`config.mk`:
```
export PLATFORM = asap7
export DESIGN_NAME = mem_dump_flat
export DESIGN_NICKNAME = d
export VERILOG_FILES = /design/src/rtl/mem_dump_if.sv /design/src/rtl/mem_dump.sv /design/src/flat_wrapper.sv
export SDC_FILE = /design/constraint.sdc
export NUM_CORES = 1
export LEC_CHECK = 0
export BUFFER_PORTS_ARGS = -buffer_cell BUFx3_ASAP7_75t_R
export CORE_MARGIN = 0.5
export CORE_UTILIZATION = 35
export CORNER = TC
export CTS_CLUSTER_SIZE = 25
export DETAILED_ROUTE_END_ITERATION = 16
export HOLD_SLACK_MARGIN = 10.0
export PLACE_DENSITY_LB_ADDON = 0.12
export SETUP_SLACK_MARGIN = 50.0
export SYNTH_ARGS = -nofsm -noshare
export SYNTH_HDL_FRONTEND = slang
export SYNTH_SLANG_ARGS = --single-unit
export TNS_END_PERCENT = 50
```
`constraint.sdc`:
```
# times in ps, capacitances in fF
create_clock -name clk -period 850 [get_ports clk]
set_clock_uncertainty 5 [all_clocks]
set_input_delay 85 -clock clk [delete_from_list [all_inputs] [get_ports clk]]
set_output_delay 85 -clock clk [all_outputs]
set_load 2 [all_outputs]
```
`src/rtl/mem_dump_if.sv`:
```
// Memory-read and byte-transmit handshakes shared by mem_dump and its neighbours.
// The master side belongs to mem_dump; the slave side is the memory driver plus UART transmitter.
interface mem_dump_if #(
  parameter int ADDR_WIDTH = 24,
  parameter int DATA_WIDTH = 16
);
  logic                  mem_rdy;
  logic                  mem_cplt;
  logic [DATA_WIDTH-1:0] mem_data_out;
  logic                  mem_r_en;
  logic [ADDR_WIDTH-1:0] mem_addr;
  logic                  serial_out_rdy;
  logic                  serial_out_en;
  logic [7:0]            serial_data_out;

  modport master (
    input  mem_rdy, mem_cplt, mem_data_out, serial_out_rdy,
    output mem_r_en, mem_addr, serial_out_en, serial_data_out
  );

  modport slave (
    output mem_rdy, mem_cplt, mem_data_out, serial_out_rdy,
    input  mem_r_en, mem_addr, serial_out_en, serial_data_out
  );
endinterface

```
`src/rtl/mem_dump.sv`:
```
// Streams a range of 16-bit memory words to the UART as high/low byte pairs,
// followed by a mod-256 checksum byte of everything sent.
module mem_dump #(
  parameter int ADDR_WIDTH = 24,
  parameter int DATA_WIDTH = 16
) (
  input  logic                  clk,
  input  logic                  rst_n,
  input  logic                  start,
  input  logic [ADDR_WIDTH-1:0] start_addr,
  input  logic [15:0]           word_count,
  output logic                  busy,
  output logic                  done,
  mem_dump_if.master            bus
);

  typedef enum logic [3:0] {
    IDLE, MEM_REQ, MEM_WAIT, TX_HI, TX_HI_W, TX_LO, TX_LO_W, TX_SUM, TX_SUM_W, DONE
  } state_e;

  localparam logic [ADDR_WIDTH-1:0] ADDR_ONE = {{(ADDR_WIDTH-1){1'b0}}, 1'b1};

  state_e                state_q, state_d;
  logic [ADDR_WIDTH-1:0] addr_q, addr_d;
  logic [15:0]           count_q, count_d;
  logic [7:0]            sum_q, sum_d;
  logic [DATA_WIDTH-1:0] data_q, data_d;
  logic                  busy_q, busy_d;
  logic                  done_q, done_d;
  logic                  r_en_q, r_en_d;
  logic [ADDR_WIDTH-1:0] mem_addr_q, mem_addr_d;
  logic                  sout_en_q, sout_en_d;
  logic [7:0]            sout_data_q, sout_data_d;

  // NOTE: every variable gets a default before the case so no path leaves one
  // unassigned; strobes default to 0 so they fall back after a single cycle.
  always_comb begin
    state_d     = state_q;
    addr_d      = addr_q;
    count_d     = count_q;
    sum_d       = sum_q;
    data_d      = data_q;
    busy_d      = busy_q;
    done_d      = 1'b0;
    r_en_d      = 1'b0;
    mem_addr_d  = mem_addr_q;
    sout_en_d   = 1'b0;
    sout_data_d = sout_data_q;

    unique case (state_q)
      IDLE: begin
        if (start) begin
          addr_d  = start_addr;
          count_d = word_count;
          sum_d   = 8'h00;
          busy_d  = 1'b1;
          state_d = (word_count != 16'd0) ? MEM_REQ : TX_SUM;
        end
      end
      MEM_REQ: begin
        if (bus.mem_rdy) begin
          r_en_d     = 1'b1;
          mem_addr_d = addr_q;
          state_d    = MEM_WAIT;
        end
      end
      MEM_WAIT: begin
        if (bus.mem_cplt) begin
          data_d  = bus.mem_data_out;
          state_d = TX_HI;
        end
      end
      TX_HI: begin
        if (bus.serial_out_rdy) begin
          sout_en_d   = 1'b1;
          sout_data_d = data_q[15:8];
          sum_d       = sum_q + data_q[15:8];
          state_d     = TX_HI_W;
        end
      end
      // The *_W states give the transmitter one cycle to drop its ready.
      TX_HI_W: state_d = TX_LO;
      TX_LO: begin
        if (bus.serial_out_rdy) begin
          sout_en_d   = 1'b1;
          sout_data_d = data_q[7:0];
          sum_d       = sum_q + data_q[7:0];
          state_d     = TX_LO_W;
        end
      end
      TX_LO_W: begin
        count_d = count_q - 16'd1;
        addr_d  = addr_q + ADDR_ONE;
        state_d = (count_q != 16'd1) ? MEM_REQ : TX_SUM;
      end
      TX_SUM: begin
        if (bus.serial_out_rdy) begin
          sout_en_d   = 1'b1;
          sout_data_d = sum_q;
          state_d     = TX_SUM_W;
        end
      end
      TX_SUM_W: state_d = DONE;
      DONE: begin
        done_d  = 1'b1;
        busy_d  = 1'b0;
        state_d = IDLE;
      end
      default: state_d = IDLE;
    endcase
  end

  // NOTE: state registers use non-blocking assignments and are all cleared by
  // the asynchronous reset, so a mid-dump reset silences both strobes at once.
  always_ff @(posedge clk or negedge rst_n) begin
    if (!rst_n) begin
      state_q     <= IDLE;
      addr_q      <= '0;
      count_q     <= '0;
      sum_q       <= '0;
      data_q      <= '0;
      busy_q      <= 1'b0;
      done_q      <= 1'b0;
      r_en_q      <= 1'b0;
      mem_addr_q  <= '0;
      sout_en_q   <= 1'b0;
      sout_data_q <= '0;
    end else begin
      state_q     <= state_d;
      addr_q      <= addr_d;
      count_q     <= count_d;
      sum_q       <= sum_d;
      data_q      <= data_d;
      busy_q      <= busy_d;
      done_q      <= done_d;
      r_en_q      <= r_en_d;
      mem_addr_q  <= mem_addr_d;
      sout_en_q   <= sout_en_d;
      sout_data_q <= sout_data_d;
    end
  end

  assign busy                = busy_q;
  assign done                = done_q;
  assign bus.mem_r_en        = r_en_q;
  assign bus.mem_addr        = mem_addr_q;
  assign bus.serial_out_en   = sout_en_q;
  assign bus.serial_data_out = sout_data_q;

endmodule
```
`src/flat_wrapper.sv`:
```
// flat-port wrapper written by rule: the top's interface ports become plain ports
module mem_dump_flat 
#(
  parameter int ADDR_WIDTH = 24,
  parameter int DATA_WIDTH = 16
)
  (clk, rst_n, start, start_addr, word_count, busy, done, bus_mem_rdy, bus_mem_cplt, bus_mem_data_out, bus_serial_out_rdy, bus_mem_r_en, bus_mem_addr, bus_serial_out_en, bus_serial_data_out);
  mem_dump_if #(.ADDR_WIDTH(ADDR_WIDTH), .DATA_WIDTH(DATA_WIDTH)) bus_i ();
  input  logic clk;
  input  logic rst_n;
  input  logic start;
  input  logic [ADDR_WIDTH-1:0] start_addr;
  input  logic [15:0] word_count;
  output logic busy;
  output logic done;
  input wire logic [$bits(bus_i.mem_rdy)-1:0] bus_mem_rdy;
  input wire logic [$bits(bus_i.mem_cplt)-1:0] bus_mem_cplt;
  input wire logic [$bits(bus_i.mem_data_out)-1:0] bus_mem_data_out;
  input wire logic [$bits(bus_i.serial_out_rdy)-1:0] bus_serial_out_rdy;
  output wire logic [$bits(bus_i.mem_r_en)-1:0] bus_mem_r_en;
  output wire logic [$bits(bus_i.mem_addr)-1:0] bus_mem_addr;
  output wire logic [$bits(bus_i.serial_out_en)-1:0] bus_serial_out_en;
  output wire logic [$bits(bus_i.serial_data_out)-1:0] bus_serial_data_out;
  assign bus_i.mem_rdy = bus_mem_rdy;
  assign bus_i.mem_cplt = bus_mem_cplt;
  assign bus_i.mem_data_out = bus_mem_data_out;
  assign bus_i.serial_out_rdy = bus_serial_out_rdy;
  assign bus_mem_r_en = bus_i.mem_r_en;
  assign bus_mem_addr = bus_i.mem_addr;
  assign bus_serial_out_en = bus_i.serial_out_en;
  assign bus_serial_data_out = bus_i.serial_data_out;
  mem_dump #(.ADDR_WIDTH(ADDR_WIDTH), .DATA_WIDTH(DATA_WIDTH)) u_core (.clk(clk), .rst_n(rst_n), .start(start), .start_addr(start_addr), .word_count(word_count), .busy(busy), .done(done), .bus(bus_i));
endmodule
```
==> impl_metrics.tcl, run 1 <==
set metrics [dict create \
    layout-drive-gt1-share_pct 29.4 \
    ys_seq_area_share_pct 45.9 \
    cts_resized 0 \
    required_ps 895 \
    min_period_ps 527 \
    worst_setup_path_start_kind "flop" \
    place.gp.congestion 0.562 \
    status "complete, no violations" \
    synth-async-reset-ratio_pct 100 \
    final_nets 862 \
    holdCritPathClass "input port to asynchronous set/reset pin" \
    tns_ps 0 \
    period_share_pct 62.0 \
    grt_pass1_vias 5926 \
    viasPerCell 7.06 \
    drc 0 \
    multi_input_area_um2 40.7 \
    avgSynthCellArea_um2 0.140 \
    cts_setup_buffers 0 \
    ioPinCount 98 \
    yosys_warnings 1 \
    ant_nets 0 \
    maxSlewViolCount 0 \
    clk_pin_slew_worst_paths_ps 32 \
    clockBufferDepth 2 \
    insertion_delay_ps 71 \
    drtIter0Drc 221 \
    hpwl_mm 1.37 \
    endpoint_kind "flop" \
    ir_worst_vdd_mv 2.14 \
    synth_cell_type_count 35 \
    cts-root-buf "BUFx4" \
    syn_to_final_growth_pct 19.2 \
    r2r_cells 11 \
    die_area_um2 278 \
    wirelength_mm 1.91 \
    antennaDiodeCount 0 \
    rsz0062_at_grt "no" \
    grt_start_max_net_pins 67 \
    tightest_slew_ps 239 \
    numClockSinks 104 \
    setup_viol 0 \
    start_util_pct 35.8 \
    dr.pass1.iters 4 \
    cts_made_buffers 9 \
    max_cap_viol_count 0 \
    cp_max_fo 21 \
    track_usage_pct 8.31 \
    gr-total-overflow 0 \
    cts.hold.buffers_added 0 \
    synthFlopType "DFFASRHQNx1" \
    die_h_um 16.7 \
    synth_area_um2 85.9 \
    die_width_um 16.7 \
    netlist_instances 613 \
    synth-seq-cells 104 \
    holdWs_ps 16.8 \
    h-tree-depth 3 \
    p_leak_uw 0.0694 \
    hold_violations 0 \
    num_rows 57 \
    max_freq_ghz 1.90 \
    seq_area_um2 39.4 \
    criticalPathCategory "flop to flop" \
    cts_tree "done" \
    coreArea_um2 240 \
    portBuffers 97 \
    num_vias 6477 \
    wl_per_cell_um 2.08 \
    fill_cells 1246 \
    layout_common_cells "DFFASRHQNx1, TIEHIx1, BUFx3, INVx1, AO21x1" \
    worstPathArrival_ps 572 \
    grt_pass1_wl_mm 2.99 \
    slew_headroom_pct 25.4 \
    power_density_mw_per_mm2 8280 \
]
-- per-stage QoR --
step	utilization, %	instance area [µm²]	total power [µW]	instances	worst slack (ps)
after floorplan	-	90.4	687	716	392
after global placement	41.8	100	767	902	340
after detailed placement	41.8	100	770	902	332
after CTS	42.6	102	851	918	331
after global routing	42.6	102	881	918	311
final	42.6	102	848	918	323
-- worst max-delay path, stage by stage (launching register included) --
cell and delay (ps):
DFFASRHQNx1 123, AND2x2 62, NAND2x1 53, AOI21x1 26, FAx1 46, OA31x2 44
OA33x2 29, MAJx2 25, MAJx2 24, XOR2x2 29, OA21x2 25, OAI21x1 11
-- state kept, by name (all words and copies together), names as in the netlist --
| signal | flops |
|---|---|
| u_core.addr_q | 24 |
| u_core.bus.mem_addr | 24 |
| u_core.bus.mem_r_en | 1 |
| u_core.bus.serial_data_out | 8 |
| u_core.bus.serial_out_en | 1 |
| u_core.busy | 1 |
| u_core.count_q | 16 |
| u_core.data_q | 16 |
| u_core.done | 1 |
| u_core.state_q | 4 |
| u_core.sum_q | 8 |
-- power breakdown --
part           internal [µW]  leakage [µW]  switching [µW]
Clock                   28.6       0.00214            53.4
Combinational            232        0.0489             221
Sequential               240        0.0183            73.4
Total                    500        0.0694             348
-- final cells by class --
| cell class | count | share of cell area (%) |
|---|---|---|
| clock buffers | 10 | 1.10 |
| clock inverters | 6 | 0.797 |
| inverters | 82 | 3.52 |
| multi-input cells | 396 | 39.7 |
| flip-flops and latches | 104 | 38.5 |
| well taps | 114 | 3.25 |
| tie cells | 104 | 4.44 |
| repair buffers | 102 | 8.71 |
-- kinds of logic after synthesis --
logic type      Yosys count  synth area share, %
xor+xnor                  6                 1.12
buf+inv                 112                 6.74
flops                   104                 45.9
other cells               1               0.0509
simple gates            173                 18.3
fa+ha+maj                 8                 1.31
compound gates          209                 26.6
-- Yosys cell counts (10+ instances only) --
| library cell | instances | area (µm²) |
|---|---|---|
| AND3x1 | 26 | 2.27 |
| AND2x2 | 15 | 1.31 |
| OA21x2 | 55 | 5.61 |
| AO32x1 | 14 | 1.63 |
| AO221x1 | 13 | 1.90 |
| INVx1 | 81 | 3.54 |
| OR4x1 | 10 | 1.02 |
| AO21x1 | 61 | 5.34 |
| DFFASRHQNx1 | 104 | 39.4 |
| OR3x1 | 33 | 2.89 |
| NAND2x1 | 39 | 3.41 |
| BUFx2 | 30 | 2.19 |
| OA211x2 | 14 | 1.63 |
| AOI21x1 | 21 | 2.45 |
| OAI21x1 | 12 | 1.40 |
| OR2x2 | 11 | 0.962 |
| NOR2x1 | 25 | 2.19 |
-- final timing paths --
kind	start	to	slack, ps
setup / recovery	u_core.state_q[1]$_DFFE_PN0P_	u_core.sum_q[6]$_DFFE_PN0P_	323
max in group asynchronous	rst_n	u_core.bus.mem_addr[16]$_DFFE_PN0P_	667
setup reg to reg	u_core.state_q[1]$_DFFE_PN0P_	u_core.sum_q[6]$_DFFE_PN0P_	323
hold / removal	rst_n	u_core.sum_q[6]$_DFFE_PN0P_	17
min in group clk	start_addr[7]	u_core.addr_q[7]$_DFFE_PN0P_	24
hold reg to reg	u_core.bus.serial_data_out[6]$_DFFE_PN0P_	u_core.bus.serial_data_out[6]$_DFFE_PN0P_	51
-- routing by layer --
metal	global-route usage [%]	up-vias	wire length, µm
M1	-	2412	-
M3	16.3	388	921
M7	0	-	0
M6	0	0	0
M5	1.70	0	45
M4	2.58	57	157
M2	20.2	3620	780
(Power assumes the default switching activity.)
==> inputs of run 2 (changes only) <==
==> constraint.sdc (replaced) <==
# times in ps, capacitances in fF
create_clock -name clk -period 440 [get_ports clk]
set_clock_uncertainty 5 [all_clocks]
set_input_delay 44 -clock clk [delete_from_list [all_inputs] [get_ports clk]]
set_output_delay 44 -clock clk [all_outputs]
set_load 2 [all_outputs]
==> impl_metrics.tcl, run 2 (synthesized netlist as in run 1, its figures left out) <==
set metrics [dict create \
    status "complete, no violations" \
    r2r-start "u_core.state_q[1]$_DFFE_PN0P_" \
    max_freq_ghz 2.46 \
    start_util_pct 35.8 \
    die_width_um 16.7 \
    power.switching_uw 691 \
    cts-root-buf "BUFx4" \
    cts_made_buffers 9 \
    maxSlewViolCount 0 \
    grt_pass1_wl_mm 3.24 \
    internal_power_uw 1060 \
    grt_start_max_net_pins 62 \
    holdCritPathClass "input port to asynchronous set/reset pin" \
    endpoint_kind "flop" \
    worst_setup_path_start_kind "flop" \
    drc 0 \
    power_density_mw_per_mm2 15500 \
    holdWs_ps 10.9 \
    rrSetupSlack_ps 34 \
    final_nets 993 \
    p_comb_share_pct 57.0 \
    crit_end "u_core.sum_q[6]$_DFFE_PN0P_" \
    ioPinCount 98 \
    tightest_slew_ps 226 \
    required_ps 484 \
    numClockSinks 104 \
    pre_cts_slack_ps 16.9 \
    num_vias 7040 \
    max_cap_viol_count 0 \
    cp_max_fo 5 \
    ir_worst_vdd_mv 4.36 \
    layout_common_cells "BUFx3, DFFASRHQNx1, TIEHIx1, BUFx2, INVx1" \
    insertion_delay_ps 68 \
    clk_pin_slew_worst_paths_ps 31 \
    track_usage_pct 8.89 \
    p_total_uw 1750 \
    worstPathArrival_ps 450 \
    period_share_pct 92.3 \
    hpwl_mm 1.41 \
    dr.pass1.iters 4 \
    min_period_ps 406 \
    r2r_cells 12 \
    num_rows 57 \
    clockBufferDepth 2 \
    layout-drive-gt1-share_pct 40.0 \
    ant_nets 0 \
    gr-total-overflow 0 \
    place.gp.congestion 0.528 \
    die_area_um2 278 \
    p_clk_share_pct 9.7 \
    slew_headroom_pct 29.4 \
    h-tree-depth 3 \
    syn_to_final_growth_pct 31.6 \
    coreArea_um2 240 \
    drtIter0Drc 189 \
    seqPwrFrac_pct 33.3 \
    wirelength_mm 2.01 \
    die_h_um 16.7 \
    cts_tree "done" \
    antennaDiodeCount 0 \
    p_leak_uw 0.0822 \
    setup_viol 0 \
    rsz0062_at_grt "yes" \
    grt_pass1_vias 6651 \
    setup_slack_ps 33.8 \
    hold_violations 0 \
    viasPerCell 6.71 \
    switching_share_pct 39.5 \
    startpoint "u_core.state_q[1]$_DFFE_PN0P_" \
    mostFrequentLayoutCell "BUFx3" \
    wl_per_cell_um 1.91 \
    portBuffers 97 \
    tns_ps 0 \
    r2r_end "u_core.sum_q[6]$_DFFE_PN0P_" \
    criticalPathCategory "flop to flop" \
    utilization_pct 47.1 \
]
run 2: cell types whose count changed in the layout (fill, tap and decap cells not counted), moves of 2 or more:
cell	before	now
NAND2x1	39	37
INVx2	1	3
BUFx3	102	134
BUFx2	0	95
NAND2x2	0	2
AND2x2	15	12
BUFx6f	0	4
BUFx8	0	3
AND2x4	0	3
INVx1	81	79
run 2: power by group through the flow:
| stage | clock [µW] | combinational (µW) | sequential (µW) |
|---|---|---|---|
| floorplan | 0 | 763 | 575 |
| global placement | 0 | 920 | 591 |
| detailed placement | 0 | 929 | 591 |
| CTS | 173 | 971 | 582 |
| global route | 179 | 1040 | 592 |
| finish | 170 | 997 | 582 |
run 2: worst min path at each step:
stage,cells past startpoint,from,slack (ps),endpoint
after floorplan,0,rst_n,18,u_core.addr_q[0]$_DFFE_PN0P_
after global placement,1,u_core.bus.serial_data_out[2]$_DFFE_PN0P_,53,u_core.bus.serial_data_out[2]$_DFFE_PN0P_
after detailed placement,1,u_core.bus.serial_data_out[4]$_DFFE_PN0P_,54,u_core.bus.serial_data_out[4]$_DFFE_PN0P_
after CTS,3,start_addr[9],10,u_core.addr_q[9]$_DFFE_PN0P_
after global routing,3,start_addr[14],10,u_core.addr_q[14]$_DFFE_PN0P_
final,2,rst_n,11,u_core.sum_q[4]$_DFFE_PN0P_
run 2: what timing repair did:
item                                    4_1_cts  5_1_grt
pin swaps                                     9       10
hold buffers                                 94        1
hold endpoints to repair                     80        1
endpoints found under the setup margin       12       17
resized for setup                             4        9
setup buffers                                10        9
run 2: routing by layer:
layer / track usage (%) / wire length, µm
M3: 18.6 / 1030
M4: 2.26 / 131
M5: 1.44 / 36
M2: 21.0 / 805
M7: 0 / 0
M6: 0 / 0
run 2: final cells by class:
type | count | area, µm²
multi-input cells | 396 | 41.0
inverters | 82 | 3.63
fillers | 1280 | 127
clock buffers | 13 | 1.65
clock inverters | 3 | 0.262
flip-flops and latches | 104 | 39.4
tie cells | 104 | 4.55
repair buffers | 233 | 19.2
well taps | 114 | 3.32
run 2: worst max-delay path, cell delays in order (launching register included):
cell,delay (ps)
DFFASRHQNx1,80
AND2x4,30
BUFx6f,19
NAND2x2,8
AOI21x1,16
FAx1,31
OA31x2,32
OA33x2,39
MAJx2,30
MAJx2,28
XOR2x2,29
OA21x2,26
OAI21x1,12
run 2: per-stage QoR:
step | cell area, µm² | cells
3_5_place_dp | 102 | 919
3_3_place_gp | 102 | 919
4_1_cts | 112 | 1039
6_report | 113 | 1049
5_1_grt | 113 | 1049
2_1_floorplan | 90.8 | 716
==> inputs of run 3 (changes only) <==
--- a/config.mk
+++ b/config.mk
@@ -5,7 +5,7 @@
 export SDC_FILE = /design/constraint.sdc
 export NUM_CORES = 1
 export LEC_CHECK = 0
-export BUFFER_PORTS_ARGS = -buffer_cell BUFx3_ASAP7_75t_R
+export BUFFER_PORTS_ARGS = -buffer_cell BUFx2_ASAP7_75t_R
 export CORE_MARGIN = 0.5
 export CORE_UTILIZATION = 35
 export CORNER = TC
==> impl_metrics.tcl, run 3 (synthesized netlist as in run 1, its figures left out) <==
set metrics [dict create \
    rsz0062_at_grt "yes" \
    mostFrequentLayoutCell "BUFx2" \
    maxSlewViolCount 0 \
    track_usage_pct 8.94 \
    coreArea_um2 240 \
    syn_to_final_growth_pct 29.5 \
    layout-drive-gt1-share_pct 40.0 \
    portBuffers 97 \
    insertion_delay_ps 68 \
    h-tree-depth 3 \
    place.gp.congestion 0.568 \
    required_ps 483 \
    fill_cells 1232 \
    tns_ps 0 \
    grt_pass1_wl_mm 3.25 \
    utilization_pct 46.3 \
    fin_cells 1047 \
    die_h_um 16.7 \
    status "complete, no violations" \
    die_width_um 16.7 \
    max_freq_ghz 2.44 \
    slew_headroom_pct 40.6 \
    worst_setup_path_start_kind "flop" \
    cp_max_fo 5 \
    power_density_mw_per_mm2 15400 \
    numClockSinks 104 \
    dr.pass1.iters 4 \
    hold_violations 0 \
    layout_common_cells "BUFx2, DFFASRHQNx1, TIEHIx1, INVx1, AO21x1" \
    ir_worst_vdd_mv 4.46 \
    placed_cells 921 \
    antennaDiodeCount 0 \
    wl_per_cell_um 1.94 \
    max_cap_viol_count 0 \
    num_vias 7006 \
    tightest_slew_ps 190 \
    gr-total-overflow 0 \
    drtIter0Drc 159 \
    ioPinCount 98 \
    period_share_pct 93.3 \
    cts-root-buf "BUFx4" \
    cts_made_buffers 9 \
    holdWs_ps 15.7 \
    clockBufferDepth 2 \
    viasPerCell 6.69 \
    grt_start_max_net_pins 66 \
    wirelength_mm 2.03 \
    ant_nets 0 \
    die_area_um2 278 \
    drc 0 \
    endpoint_kind "flop" \
    p_total_uw 1710 \
    final_nets 991 \
    min_period_ps 411 \
    worstPathArrival_ps 454 \
    hpwl_mm 1.46 \
    grt_pass1_vias 6753 \
    num_rows 57 \
    p_leak_uw 0.0781 \
    clk_pin_slew_worst_paths_ps 31 \
    setup_viol 0 \
    start_util_pct 35.8 \
    criticalPathCategory "flop to flop" \
    holdCritPathClass "input port to flop" \
    cts_tree "done" \
]
run 3: cell count changes in the layout (fill, tap and decap cells not counted), sizes merged:
cell  change
BUF       -2
run 3: layer usage:
layer / part of all wire, % / global-route usage (%) / wire, µm / vias to the layer above
M7: 0 / 0 / 0 / -
M5: 1.6 / 1.54 / 33 / 0
M1: - / - / - / 2670
M6: 0 / 0 / 0 / 0
M4: 6.5 / 2.08 / 132 / 56
M2: 40 / 20.7 / 813 / 3915
M3: 52 / 19.1 / 1050 / 365
run 3: final cells by class:
type                       instances  area, µm²  area share (%)
clock buffer                      13       1.55            1.39
clock inverter                     3      0.277           0.249
inverter                          82       3.63            3.26
multi-input combinational        396       40.9            36.7
sequential                       104       39.4            35.4
tap                              114       3.32            2.99
tie                              104       4.55            4.09
timing repair buffer             231       17.6            15.8
run 3: metrics by stage:
stage	cell area [µm²]	worst slack, ps
after floorplan	90.8	14.9
after global placement	101	21.7
after detailed placement	101	16.5
after CTS	111	33.5
after global routing	111	21.8
final	111	29.5
run 3: where the power goes:
group,switching [µW],leakage [µW],internal (µW)
Sequential,118,0.0183,463
Combinational,476,0.0575,487
Clock,96.3,0.00226,67.8
run 3: repair_timing:
item / in CTS / in global routing
pin swaps: 10 / 4
resized for setup: 3 / 5
setup buffers: 11 / 2
hold endpoints to repair: 94 / 2
hold buffers: 95 / 2
setup endpoints to repair: 5 / 12
run 3: worst paths after layout:
path / startpoint / endpoint / slack (ps) / cells after the start
worst max-delay path: u_core.state_q[0]$_DFFE_PN0P_ / u_core.sum_q[6]$_DFFE_PN0P_ / 29 / 13
worst min-delay path: start_addr[14] / u_core.addr_q[14]$_DFFE_PN0P_ / 16 / 3
worst max register to register: u_core.state_q[0]$_DFFE_PN0P_ / u_core.sum_q[6]$_DFFE_PN0P_ / 29 / 13
worst min register to register: u_core.bus.serial_data_out[4]$_DFFE_PN0P_ / u_core.bus.serial_data_out[4]$_DFFE_PN0P_ / 52 / 1
max in group asynchronous: rst_n / u_core.bus.mem_addr[7]$_DFFE_PN0P_ / 337 / 4
min in group asynchronous: rst_n / u_core.data_q[5]$_DFFE_PN0P_ / 22 / 4
run 3: critical path, stage by stage (launching register included):
cell and delay, ps:
DFFASRHQNx1 65, BUFx3 26, NOR2x2 17, BUFx6f 23
NAND2x2 9, AOI21x1 16, FAx1 32, OA31x2 30
OA33x2 39, MAJx2 30, MAJx2 28, XOR2x2 29
OA21x2 26, OAI21x1 12
